===== config.mk =====
export PLATFORM = asap7
export DESIGN_NAME = jk_mod_counter_flat
export DESIGN_NICKNAME = d
export VERILOG_FILES = /design/src/rtl/jk_pkg.sv /design/src/rtl/jk_mod_counter_if.sv /design/src/rtl/jk_ff_cell.sv /design/src/rtl/jk_mod_counter.sv /design/src/flat_wrapper.sv
export SDC_FILE = /design/constraint.sdc
export NUM_CORES = 1
export LEC_CHECK = 0
export ABC_AREA = 0
export ABC_CLOCK_PERIOD_IN_PS = 750
export BUFFER_PORTS_ARGS = -buffer_cell BUFx2_ASAP7_75t_R
export CORE_MARGIN = 1.2
export CORE_UTILIZATION = 50
export CORNER = WC
export DETAILED_ROUTE_END_ITERATION = 7
export MAX_ROUTING_LAYER = M5
export PLACE_DENSITY = 0.78
export SETUP_SLACK_MARGIN = 10.0
export SLEW_MARGIN = 5
export SYNTH_ARGS = -nofsm -noshare
export SYNTH_HDL_FRONTEND = slang
export SYNTH_HIERARCHICAL = 1
export SYNTH_MINIMUM_KEEP_SIZE = 0
export SYNTH_SLANG_ARGS = --single-unit
export TNS_END_PERCENT = 10

===== constraint.sdc =====
# times in ps, capacitances in fF
create_clock -name clk -period 750 [get_ports clk]
set_clock_uncertainty 20 [all_clocks]
set_input_delay 150 -clock clk [delete_from_list [all_inputs] [get_ports clk]]
set_output_delay 150 -clock clk [all_outputs]
set_load 0.5 [all_outputs]

===== src/rtl/jk_pkg.sv =====
// Shared JK flip-flop definitions: excitation codes and the {J,K} derivation
// used by every counter built from JK cells.
package jk_pkg;

    typedef enum logic [1:0] {
        HOLD = 2'b00,
        CLR  = 2'b01,
        SET  = 2'b10,
        TGL  = 2'b11
    } jk_code_t;

    // Minimal excitation: only SET/CLR on a change, HOLD otherwise; TGL is never produced.
    function automatic jk_code_t jk_excite(input logic q, input logic n);
        return jk_code_t'({~q & n, q & ~n});
    endfunction

endpackage


===== src/rtl/jk_mod_counter_if.sv =====
// Control, status and excitation signals of the JK modulo counter.
// The master drives the controls; the slave (the counter) drives state and excitation.
interface jk_mod_counter_if #(
    parameter int WIDTH = 4
);
    logic             en;
    logic             up;
    logic             load;
    logic [WIDTH-1:0] load_val;
    logic [WIDTH-1:0] count;
    logic             tc;
    logic             load_err;
    logic [WIDTH-1:0] j_vec;
    logic [WIDTH-1:0] k_vec;

    modport master (
        output en, up, load, load_val,
        input  count, tc, load_err, j_vec, k_vec
    );

    modport slave (
        input  en, up, load, load_val,
        output count, tc, load_err, j_vec, k_vec
    );
endinterface


===== src/rtl/jk_ff_cell.sv =====
// Single JK flip-flop with synchronous active-high reset.
module jk_ff_cell
    import jk_pkg::*;
(
    input  logic clk,
    input  logic reset,
    input  logic j,
    input  logic k,
    output logic q
);

    // NOTE: sequential state uses non-blocking assignments so every cell samples pre-edge values.
    always_ff @(posedge clk) begin
        if (reset) begin
            q <= 1'b0;
        end else begin
            case (jk_code_t'({j, k}))
                HOLD: q <= q;
                CLR:  q <= 1'b0;
                SET:  q <= 1'b1;
                TGL:  q <= ~q;
            endcase
        end
    end

endmodule


===== src/rtl/jk_mod_counter.sv =====
// Modulo-N up/down counter whose state lives in JK cells; computes the next count,
// the per-bit J/K excitation, terminal count and the bad-load flag.
module jk_mod_counter
    import jk_pkg::*;
#(
    parameter int WIDTH   = 4,
    parameter int MODULUS = 10
) (
    input logic             clk,
    input logic             reset,
    jk_mod_counter_if.slave bus
);

    localparam logic [WIDTH-1:0] MAX = WIDTH'(MODULUS - 1);

    generate
        if (WIDTH < 2 || WIDTH > 16 || MODULUS < 2 || MODULUS > (1 << WIDTH)) begin : g_bad_param
            $error("jk_mod_counter: illegal WIDTH/MODULUS combination");
        end
    endgenerate

    logic [WIDTH-1:0] q;
    logic [WIDTH-1:0] next_count;
    logic [WIDTH-1:0] j;
    logic [WIDTH-1:0] k;
    logic             bad_load;
    logic             load_err_q;

    // Any value above MODULUS-1 is out of range; clamped to the top of the range.
    assign bad_load = bus.load_val > MAX;

    // NOTE: always_comb blocks assign a default first so no path leaves a signal unassigned (no latch).
    always_comb begin
        next_count = q;
        if (bus.load) begin
            next_count = bad_load ? MAX : bus.load_val;
        end else if (bus.en) begin
            if (bus.up) begin
                next_count = (q == MAX) ? '0 : q + WIDTH'(1);
            end else begin
                next_count = (q == '0) ? MAX : q - WIDTH'(1);
            end
        end
    end

    // Excitation is forced to HOLD while reset is asserted.
    always_comb begin
        j = '0;
        k = '0;
        if (!reset) begin
            for (int i = 0; i < WIDTH; i++) begin
                {j[i], k[i]} = jk_excite(q[i], next_count[i]);
            end
        end
    end

    generate
        for (genvar i = 0; i < WIDTH; i++) begin : g_cell
            jk_ff_cell u_cell (
                .clk   (clk),
                .reset (reset),
                .j     (j[i]),
                .k     (k[i]),
                .q     (q[i])
            );
        end
    endgenerate

    always_ff @(posedge clk) begin
        if (reset) begin
            load_err_q <= 1'b0;
        end else begin
            load_err_q <= bus.load & bad_load;
        end
    end

    assign bus.count    = q;
    assign bus.j_vec    = j;
    assign bus.k_vec    = k;
    assign bus.load_err = load_err_q;
    assign bus.tc       = bus.en & ~bus.load &
                          ((bus.up & (q == MAX)) | (~bus.up & (q == '0)));

endmodule


===== src/flat_wrapper.sv =====
// flat-port wrapper written by rule: the top's interface ports become plain ports
module jk_mod_counter_flat import jk_pkg::*;
#(
    parameter int WIDTH   = 4,
    parameter int MODULUS = 10
)
  (clk, reset, bus_en, bus_up, bus_load, bus_load_val, bus_count, bus_tc, bus_load_err, bus_j_vec, bus_k_vec);
  jk_mod_counter_if #(.WIDTH(WIDTH)) bus_i ();
  input logic clk;
  input logic reset;
  input wire logic [$bits(bus_i.en)-1:0] bus_en;
  input wire logic [$bits(bus_i.up)-1:0] bus_up;
  input wire logic [$bits(bus_i.load)-1:0] bus_load;
  input wire logic [$bits(bus_i.load_val)-1:0] bus_load_val;
  output wire logic [$bits(bus_i.count)-1:0] bus_count;
  output wire logic [$bits(bus_i.tc)-1:0] bus_tc;
  output wire logic [$bits(bus_i.load_err)-1:0] bus_load_err;
  output wire logic [$bits(bus_i.j_vec)-1:0] bus_j_vec;
  output wire logic [$bits(bus_i.k_vec)-1:0] bus_k_vec;
  assign bus_i.en = bus_en;
  assign bus_i.up = bus_up;
  assign bus_i.load = bus_load;
  assign bus_i.load_val = bus_load_val;
  assign bus_count = bus_i.count;
  assign bus_tc = bus_i.tc;
  assign bus_load_err = bus_i.load_err;
  assign bus_j_vec = bus_i.j_vec;
  assign bus_k_vec = bus_i.k_vec;
  jk_mod_counter #(.WIDTH(WIDTH), .MODULUS(MODULUS)) u_core (.clk(clk), .reset(reset), .bus(bus_i));
endmodule

Word-level counts from Yosys, hierarchy flattened
Index checks and enable logic that the tools add are counted.
- bits in registers: 5
- input bits: 9
- output and inout port bits: 14
- word-level logic and storage cells: 62
- add/subtract/negate cells: 2
- order comparisons: 1
- equality and inequality tests: 13
- mux-type cells: 12
- bitwise operators: 24
- reductions and logical operators: 5
- operators by type and width (operator ; number):
    2-to-1 mux 4 bit ; 8
    == test 2 bit, second input constant ; 8
    AND 1 bit ; 13
    one-hot mux 1 bit (3 select lines) ; 4
    NOT 1 bit ; 10
    == test 2 x 1 -> 1 bit, second input constant ; 4
    logical NOT 2 bit ; 4
    adder 4 x 1 -> 4 bit, second input constant ; 1
    == test 4 bit, second input constant ; 1
    greater-than comparator 4 bit, second input constant ; 1
    logical NOT 4 bit ; 1
    subtractor 4 x 1 -> 4 bit, second input constant ; 1
    OR 1 bit ; 1

Logic depth before layout (Yosys ltp)
Gate-level depths: netlist of the first run.
- word-level depth: 10
- mapped depth: 9
- gate-level depth less buffers: 7

Hierarchy
Netlist of the first run, hierarchy kept.
- modules (own cells, without submodules) (module ; instances ; cells an instance ; area each (µm²) ; sequential area each (µm²)):
    jk_mod_counter ; 1 ; 65 ; 7.057 ; 0.292
    jk_ff_cell ; 4 ; 5 ; 0.627 ; 0.292

Worst setup path after synthesis of the first run
OpenSTA, ideal clock, no wires.
- path type: input to output
- from: input bus_up
- to: output bus_j_vec[2]
- data arrival time: 364.5 ps
- required time: 580.0 ps
- setup slack: 215.5 ps
- cell stages on the path: 6
- path buffers: 2
- cells stage by stage: BUFx12f -> INVx1 -> AOI211x1 -> OR4x1 -> AO32x1 -> BUFx3
- longest elaborated chain between the ends: 5
- ends and longest elaborated chain (item ; RTL line ; text):
    start, declared ; flat_wrapper.sv:12 ; input wire logic [$bits(bus_i.up)-1:0] bus_up;
    2-to-1 mux 4 bit ; jk_mod_counter.sv:38 ; if (bus.up) begin
    2-to-1 mux 4 bit ; jk_mod_counter.sv:37 ; end else if (bus.en) begin
    2-to-1 mux 4 bit ; jk_mod_counter.sv:35 ; if (bus.load) begin
    AND 1 bit ; jk_pkg.sv:14 ; return jk_code_t'({~q & n, q & ~n});
    2-to-1 mux 4 bit ; jk_mod_counter.sv:50 ; if (!reset) begin
    end, declared ; flat_wrapper.sv:18 ; output wire logic [$bits(bus_i.j_vec)-1:0] bus_j_vec;
Every way passes these cells.

Worst setup path after layout of the first run
- from: register u_core.g_cell[0].u_cell.q
- to: output bus_j_vec[2]
- longest elaborated chain between the ends: 7
- elaborated cells on any way between the ends: 11
- those cells by class: 2 x add/sub; 1 x eq/ne; 6 x mux; 1 x bitwise; 1 x reduce/logical
- ends and longest elaborated chain (item ; RTL line ; text):
    start, declared ; jk_ff_cell.sv:9 ; output logic q
    start signal, assigned ; jk_ff_cell.sv:18 ; HOLD: q <= q;
    start signal, assigned ; jk_ff_cell.sv:21 ; TGL: q <= ~q;
    subtractor 4 x 1 -> 4 bit (tied with other cells) ; jk_mod_counter.sv:41 ; next_count = (q == '0) ? MAX : q - WIDTH'(1);
    2-to-1 mux 4 bit, on equally long branches ; jk_mod_counter.sv:41, jk_mod_counter.sv:39 ;
    2-to-1 mux 4 bit * ; jk_mod_counter.sv:38 ;
    2-to-1 mux 4 bit * ; jk_mod_counter.sv:37 ;
    2-to-1 mux 4 bit * ; jk_mod_counter.sv:35 ;
    AND 1 bit * ; jk_pkg.sv:14 ;
    2-to-1 mux 4 bit * ; jk_mod_counter.sv:50 ;
Mark *: on every way between the ends. The rest lies on a longest branch, timed or not.

==> flow_metrics.tcl, run 1 <==
set metrics [dict create \
    drtIter0Drc 35 \
    tns_ps 0 \
    synth_nets 94 \
    status "finished, final reports clean" \
    diodes 0 \
    wl_m2_um 74 \
    cts_resized 0 \
    synth-async-reset-ratio_pct 0 \
    port_buffers 22 \
    leakage_nw 141 \
    final_area_um2 11.5 \
    r2r_cells 7 \
    highest_layer "M5" \
    worstHoldStart "u_core/g_cell[0].u_cell/q" \
    hold-path-endpoint "u_core/g_cell[0].u_cell/q" \
    synth_top_area_share_pct 15.2 \
    min_path_cells 2 \
    crit_path_start_kind "flip-flop" \
    nets 115 \
    grt_max_degree 13 \
    cts_sinks 5 \
    avgViaCountPerCell 6.10 \
    clockRootBuffer "BUFx2" \
    reg2reg_from "u_core/g_cell[0].u_cell/q" \
    rsz0062_at_grt "false" \
    totalPowerFinal_uw 23.8 \
    vias 823 \
    worstMarginPinSlew_ps 151 \
    die-area_um2 45.9 \
    clkSlewWorstSetupHoldPaths_ps 19 \
    clock_latency_ps 53 \
    place_congestion 0.523 \
    wl_per_cell_um 1.40 \
    cts_buffer_depth 2 \
    ys_ff_latch 5 \
    fillCellCount 115 \
    fin_cells 135 \
    placedCellCount 131 \
    die_w_um 6.77 \
    dp_slack_ps 158 \
    period_share_pct 84.8 \
    fp.coreArea_um2 17.5 \
    crit_required_ps 580 \
    reg2reg_slack_ps 287 \
    drc 0 \
    hold_path.class "flip-flop to flip-flop" \
    setup_ws_ps 114 \
    syn2layout_area_growth_pct 20.0 \
    syn-cell-area_um2 9.56 \
    arrival_ps 466 \
    grt_pass1_wl_um 311 \
    critPathKind "flip-flop to primary output" \
    max_slew_margin_pct 52.8 \
    place_area_um2 11.2 \
    synth_ff_type "DFFHQNx1" \
    yosys_warnings 37 \
    crit_path_end_kind "primary output" \
    cts_setup_buffers 0 \
    cts_buffers 3 \
    power.density_nw_per_um2 2070 \
    crit_fanout 12 \
    drv_cap 0 \
    die_y_um 6.77 \
    syn_avg_cell_area_um2 0.113 \
    initial_utilization_pct 54.7 \
    postRouteAntennaNets 0 \
    cts_htree_levels 1 \
    whs_ps 86.7 \
    timing.rr.end "u_core/g_cell[3].u_cell/q" \
    finalWirelength_um 189 \
    cts_tree "done" \
    netlist-cell-type-count 30 \
    m3_length_um 88 \
    overflow 0 \
    irDropWorstVdd_mv 0.735 \
    rows 15 \
    synth_top_cell_by_area "DFFHQNx1" \
    fin_util_pct 65.6 \
    dr_wl_m4_um 18 \
    slew_viol_final 0 \
    cts_hold_buf 0 \
    timing.final.hold_violations 0 \
    dr.pass1.iters 3 \
    ios 23 \
    dpl.hpwl_um 158 \
    setup-violations-final 0 \
    synth_cells 85 \
    max_freq_ghz 1.57 \
    grt_pass1_vias 757 \
    synth_area_leaders "DFFHQNx1, AOI21x1, INVx1, OA211x2, NAND2x1" \
    drive_gt1_share_pct 49.5 \
    grt_use_total_pct 6.98 \
    synth-seq-area-share_pct 15.2 \
    min_period_ps 636 \
]
[state kept, by name, indices dropped and copies added (netlist names)]
name,count
u_core/g_cell.u_cell/q,4
u_core/bus.load_err,1
[Yosys cell counts (all sizes together) (2+ instances only)]
master	instances
INV	15
AOI21	6
BUF	6
NAND2	6
OR2	6
AND4	5
DFFHQN	5
OA211	5
AND2	4
AND3	4
AO21	3
OA21	3
OAI21	3
AOI211	2
OR4	2
OR5	2
[layout by cell type, fill, tap and decap left out, drive strengths merged, types with 2 or more instances in the layout]
cell type,synthesis,final
DFFHQN,5,5
NAND2,6,6
AO21,3,3
OA211,5,5
OR4,2,2
AND2,4,4
AOI211,2,2
INV,15,15
OAI21,3,3
OA21,3,3
AND4,5,5
OR5,2,2
AOI21,6,6
AND3,4,4
BUF,6,26
OR2,6,6
[final cells by class]
class	instances	area (µm²)	area share, %
Multi-Input combinational cell	59	6.58	57.3
Timing Repair Buffer	22	1.60	14.0
Sequential cell	5	1.46	12.7
Tap cell	30	0.875	7.62
Inverter	15	0.671	5.84
Clock buffer	4	0.292	2.54
[power breakdown]
part / switching [mW] / leakage (nW) / internal (mW) / total (mW)
sequential: 0.000345 / 13.4 / 0.00688 / 0.00724
clock: 0.00262 / 3.77 / 0.00415 / 0.00678
combinational: 0.00513 / 124 / 0.00453 / 0.00978
[worst max-delay path by stage]
stage / cells past startpoint / endpoint / slack, ps / start
finish: 6 / bus_j_vec[2] / 114 / u_core/g_cell[0].u_cell/q
global route: 6 / bus_j_vec[2] / 95 / u_core/g_cell[0].u_cell/q
CTS: 6 / bus_j_vec[2] / 115 / u_core/g_cell[0].u_cell/q
detailed placement: 6 / bus_k_vec[3] / 158 / bus_up
global placement: 6 / bus_k_vec[3] / 161 / bus_up
floorplan: 6 / bus_j_vec[2] / 216 / bus_up
[worst max-delay path: stages (launching register included)]
cell and delay [ps]:
DFFHQNx1 88, INVx1 84, AND3x4 64, AOI211x1 16, OR4x1 68, AO32x1 57
BUFx2 34
[metal layers]
metal | up-vias | global-route usage (%)
M4 | 12 | 3.36
M5 | 0 | 1.68
M3 | 37 | 10.2
M7 | - | -
M1 | 339 | -
M6 | 0 | -
M2 | 435 | 11.0
[cell families (layout without fill, tap and decap cells)]
family	after synthesis	after routing	share of synthesized area [%]
AND/OR/NAND/NOR	31	31	31.6
flip-flops	5	5	15.2
buffers and inverters	21	41	16.0
XOR/XNOR	2	2	3.35
AO/OA/AOI/OAI	26	26	33.8
No activity file was read; power rests on OpenSTA's default activity.
==> run 2: changes to the inputs <==
Settings changed: ABC_CLOCK_PERIOD_IN_PS 750 to 553, CORE_UTILIZATION 50 to 46, PLACE_DENSITY 0.78 to 0.76.
Clock period 750 ps to 553 ps, I/O delays scaled along.
==> flow_metrics.tcl, run 2 (synthesis gave the netlist of run 1 again) <==
set metrics [dict create \
    port_buffers 22 \
    cp_cell_sequence "INVx3 -> OR5x1 -> NAND2x1 -> AOI21x1 -> AO33x2 -> BUFx2" \
    setup_ws_ps 15.7 \
    place_congestion 0.518 \
    max_slew_margin_pct 70.4 \
    drv_cap 0 \
    dpl.hpwl_um 159 \
    power.density_nw_per_um2 2730 \
    die_y_um 6.96 \
    avgViaCountPerCell 5.90 \
    vias 908 \
    tns_ps 0 \
    cts_tree "done" \
    cts_htree_levels 1 \
    status "finished, final reports clean" \
    ios 23 \
    dp_slack_ps 34.8 \
    cts_sinks 5 \
    cpPeakStageDelay_ps 99 \
    diodes 0 \
    dr.pass1.iters 2 \
    crit_required_ps 422 \
    clock_latency_ps 53 \
    fillCellCount 117 \
    cts_buffer_depth 2 \
    fin_util_pct 66.4 \
    fin_cells 154 \
    irDropWorstVdd_mv 0.962 \
    grt_max_degree 13 \
    clockRootBuffer "BUFx2" \
    cts_buffers 3 \
    hold_path.class "input port to flip-flop" \
    clkSlewWorstSetupHoldPaths_ps 20 \
    rows 16 \
    grt_use_total_pct 6.91 \
    drc 0 \
    drive_gt1_share_pct 58.2 \
    fp.coreArea_um2 19.4 \
    period_share_pct 97.2 \
    grt_pass1_wl_um 334 \
    rsz0062_at_grt "true" \
    worstMarginPinSlew_ps 94.8 \
    overflow 0 \
    critPathKind "flip-flop to primary output" \
    cts_hold_buf 0 \
    timing.final.hold_violations 0 \
    wl_per_cell_um 1.44 \
    nets 132 \
    final_common_cell "BUFx2" \
    drtIter0Drc 29 \
    path_buf_inv 2 \
    placedCellCount 135 \
    arrival_ps 407 \
    largest_reg_flops 4 \
    cp_top_family "simple AND/OR/NAND/NOR gates" \
    cp_slowest_cell "DFFHQNx1" \
    die_w_um 6.96 \
    die-area_um2 48.4 \
    layout_common_cells "BUFx2, INVx1, NAND2x1, OR2x2, AOI21x1" \
    syn2layout_area_growth_pct 34.5 \
    leakage_nw 172 \
    initial_utilization_pct 49.4 \
    largest_register "u_core/g_cell.u_cell/q" \
    crit_path_end_kind "primary output" \
    finalWirelength_um 222 \
    slew_viol_final 0 \
    max_freq_ghz 1.86 \
    crit_fanout 5 \
    crit_path_start_kind "flip-flop" \
    setup-violations-final 0 \
    grt_pass1_vias 796 \
    min_period_ps 537 \
    postRouteAntennaNets 0 \
]
==> run 2: per-layer routing <==
layer	vias up	routed length, µm	global-route usage (%)
M5	0	8	2.53
M4	14	16	2.29
M3	59	105	10.1
M1	373	-	-
M7	-	0	-
M2	462	90	11.0
M6	0	0	-
==> run 2: where the power goes <==
part           switching, mW  internal [mW]  total [mW]  leakage [nW]
Clock                0.00364        0.00563     0.00928          3.77
Combinational        0.00779        0.00792      0.0159           155
Sequential          0.000595        0.00933     0.00994          13.4
==> run 2: worst paths after layout <==
path	startpoint	end	slack (ps)	cells after the start
setup / recovery	u_core/g_cell[0].u_cell/q	bus_k_vec[3]	16	6
hold / removal	bus_load_val[1]	u_core/bus.load_err	93	2
hold reg to reg	u_core/g_cell[0].u_cell/q	u_core/g_cell[0].u_cell/q	100	2
setup reg to reg	u_core/g_cell[0].u_cell/q	u_core/g_cell[3].u_cell/q	135	7
==> run 2: timing repair <==
action / 4_1_cts / 5_1_grt
cloned: 0 / 2
setup endpoints to repair: 5 / 4
resized for setup: 7 / 0
pin swaps: 1 / 2
setup buffers: 0 / 13
==> run 2: area by class of cell <==
class | instances | area [µm²] | area share, %
clock buffer | 4 | 0.292 | 2.27
inverter | 15 | 0.773 | 6.01
multi-input combinational | 59 | 6.58 | 51.1
sequential | 5 | 1.46 | 11.3
tap | 32 | 0.933 | 7.26
timing repair buffer | 37 | 2.74 | 21.3
timing repair inverter | 2 | 0.0875 | 0.680
==> run 2: metrics by stage <==
stage / area, µm² / power (mW) / hold slack (ps)
floorplan: 9.56 / 0.0210 / 81.4
global placement: 11.4 / 0.0234 / 84.6
detailed placement: 11.4 / 0.0235 / 85.9
CTS: 11.8 / 0.0330 / 92.2
global route: 12.9 / 0.0368 / 89.5
finish: 12.9 / 0.0351 / 93.3
==> run 2: worst reg2reg max path, delay by kind of cell, from the launching register on <==
kind	cells	stage delay, ps
DFF	1	99
AOI/OAI and AO/OA	3	96
buffers and inverters	1	28
and+or+nand+nor	3	154
==> run 3: changes to the inputs <==
==> constraint.sdc (replaced) <==
# times in ps, capacitances in fF
create_clock -name clk -period 553 [get_ports clk]
set_clock_uncertainty 20 [all_clocks]
set_input_delay 55.3 -clock clk [delete_from_list [all_inputs] [get_ports clk]]
set_output_delay 55.3 -clock clk [all_outputs]
set_load 0.5 [all_outputs]
==> flow_metrics.tcl, run 3 (synthesis gave the netlist of run 1 again) <==
set metrics [dict create \
    max_slew_margin_pct 58.4 \
    timing.rr.end "u_core/g_cell[3].u_cell/q" \
    crit_path_end_kind "primary output" \
    grt_pass1_wl_um 345 \
    cts_buffer_depth 2 \
    min_period_ps 525 \
    avgViaCountPerCell 6.01 \
    overflow 0 \
    irDropWorstVdd_mv 0.886 \
    initial_utilization_pct 49.4 \
    cp_cell_sequence "INVx1 -> OR5x1 -> NAND2x1 -> AOI21x1 -> AO33x2 -> BUFx2" \
    period_share_pct 94.9 \
    tns_ps 0 \
    setup_ws_ps 28.4 \
    cts_setup_buffers 0 \
    r2r_cells 7 \
    cpPeakStageDelay_ps 95 \
    status "finished, final reports clean" \
    wl_per_cell_um 1.47 \
    die_w_um 6.96 \
    syn2layout_area_growth_pct 20.9 \
    min_path_cells 2 \
    cts_sinks 5 \
    rows 16 \
    critPathKind "flip-flop to primary output" \
    die_y_um 6.96 \
    nets 115 \
    crit_path_start_kind "flip-flop" \
    grt_max_degree 13 \
    rsz0062_at_grt "false" \
    die-area_um2 48.4 \
    fp.coreArea_um2 19.4 \
    drv_cap 0 \
    totalPowerFinal_uw 32.3 \
    hold_path.class "input port to flip-flop" \
    layout_common_cells "BUFx2, INVx1, NAND2x1, OR2x2, AOI21x1" \
    ios 23 \
    largest_register "u_core/g_cell.u_cell/q" \
    dpl.hpwl_um 164 \
    path_buf_inv 2 \
    timing.final.hold_violations 0 \
    crit_required_ps 478 \
    cp_top_family "simple AND/OR/NAND/NOR gates" \
    grt_use_total_pct 7.17 \
    drive_gt1_share_pct 51.4 \
    power.density_nw_per_um2 2790 \
    drc 0 \
    path_depth 6 \
    max_freq_ghz 1.91 \
    worstHoldStart "reset" \
    fillCellCount 113 \
    final_common_cell "BUFx2" \
    reg2reg_from "u_core/g_cell[2].u_cell/q" \
    worstMarginPinSlew_ps 133 \
    setup-violations-final 0 \
    cts_tree "done" \
    postRouteAntennaNets 0 \
    fin_util_pct 59.7 \
    arrival_ps 449 \
    diodes 0 \
    cts_htree_levels 1 \
    hold-path-endpoint "u_core/g_cell[3].u_cell/q" \
    drtIter0Drc 40 \
    clkSlewWorstSetupHoldPaths_ps 21 \
    grt_pass1_vias 802 \
    leakage_nw 142 \
    crit_fanout 12 \
    slew_viol_final 0 \
    place_congestion 0.502 \
    port_buffers 22 \
    finalWirelength_um 202 \
    clockRootBuffer "BUFx2" \
    vias 824 \
    reg2reg_slack_ps 95 \
    largest_reg_flops 4 \
    dr.pass1.iters 3 \
    clock_latency_ps 53 \
    dp_slack_ps 75.4 \
    cp_slowest_cell "OR5x1" \
    cts_buffers 3 \
]
run 3: per-layer routing:
metal	global-route usage (%)	share of wire (%)	wire, µm
M2	12.4	40	81
M3	9.91	46	92
M4	2.21	8.9	18
M5	2.44	4.5	9
M6	-	0	0
M7	-	0	0
run 3: where the power goes:
group / internal, mW / leakage, nW / total [mW] / switching, mW
combinational: 0.00612 / 125 / 0.0132 / 0.00698
sequential: 0.00933 / 13.4 / 0.00986 / 0.000513
clock: 0.00564 / 3.77 / 0.00923 / 0.00359
total: 0.0211 / 142 / 0.0323 / 0.0111
run 3: worst reg2reg max path: cells and delay by family (launching register included):
kind / cells / stage delay [ps]
AND/OR/NAND/NOR: 3 / 167
buffers and inverters: 1 / 63
flip-flops: 1 / 89
AO/OA/AOI/OAI: 3 / 101
run 3: what timing repair did:
| item | 4_1_cts | 5_1_grt |
|---|---|---|
| hold buffers | 0 | 0 |
| resized for setup | 0 | 2 |
| endpoints found under the setup margin | 0 | 2 |
run 3: area by class of cell:
cell class	count	area (µm²)	area share [%]
inverter	15	0.700	6.05
tap	32	0.933	8.07
timing repair buffer	22	1.60	13.9
clock buffer	4	0.292	2.52
sequential	5	1.46	12.6
multi-input combinational	59	6.58	56.9
run 3: through the flow:
stage	cells	hold slack, ps	area [µm²]
6_report	137	16.1	11.6
5_1_grt	137	17.0	11.6
4_1_cts	137	16.2	11.5
3_5_place_dp	133	76.9	11.2
3_3_place_gp	133	76.6	11.2
2_1_floorplan	85	26.6	9.56
run 3: how the worst max path moves through the flow:
stage / start / slack [ps] / end
final: u_core/g_cell[2].u_cell/q / 28 / bus_k_vec[3]
after global placement: u_core/g_cell[0].u_cell/q / 82 / bus_j_vec[2]
after detailed placement: u_core/g_cell[0].u_cell/q / 75 / bus_j_vec[2]
after global routing: u_core/g_cell[2].u_cell/q / 12 / bus_k_vec[3]
after floorplan: u_core/g_cell[2].u_cell/q / 114 / u_core/g_cell[3].u_cell/q
after CTS: u_core/g_cell[0].u_cell/q / 15 / bus_j_vec[2]
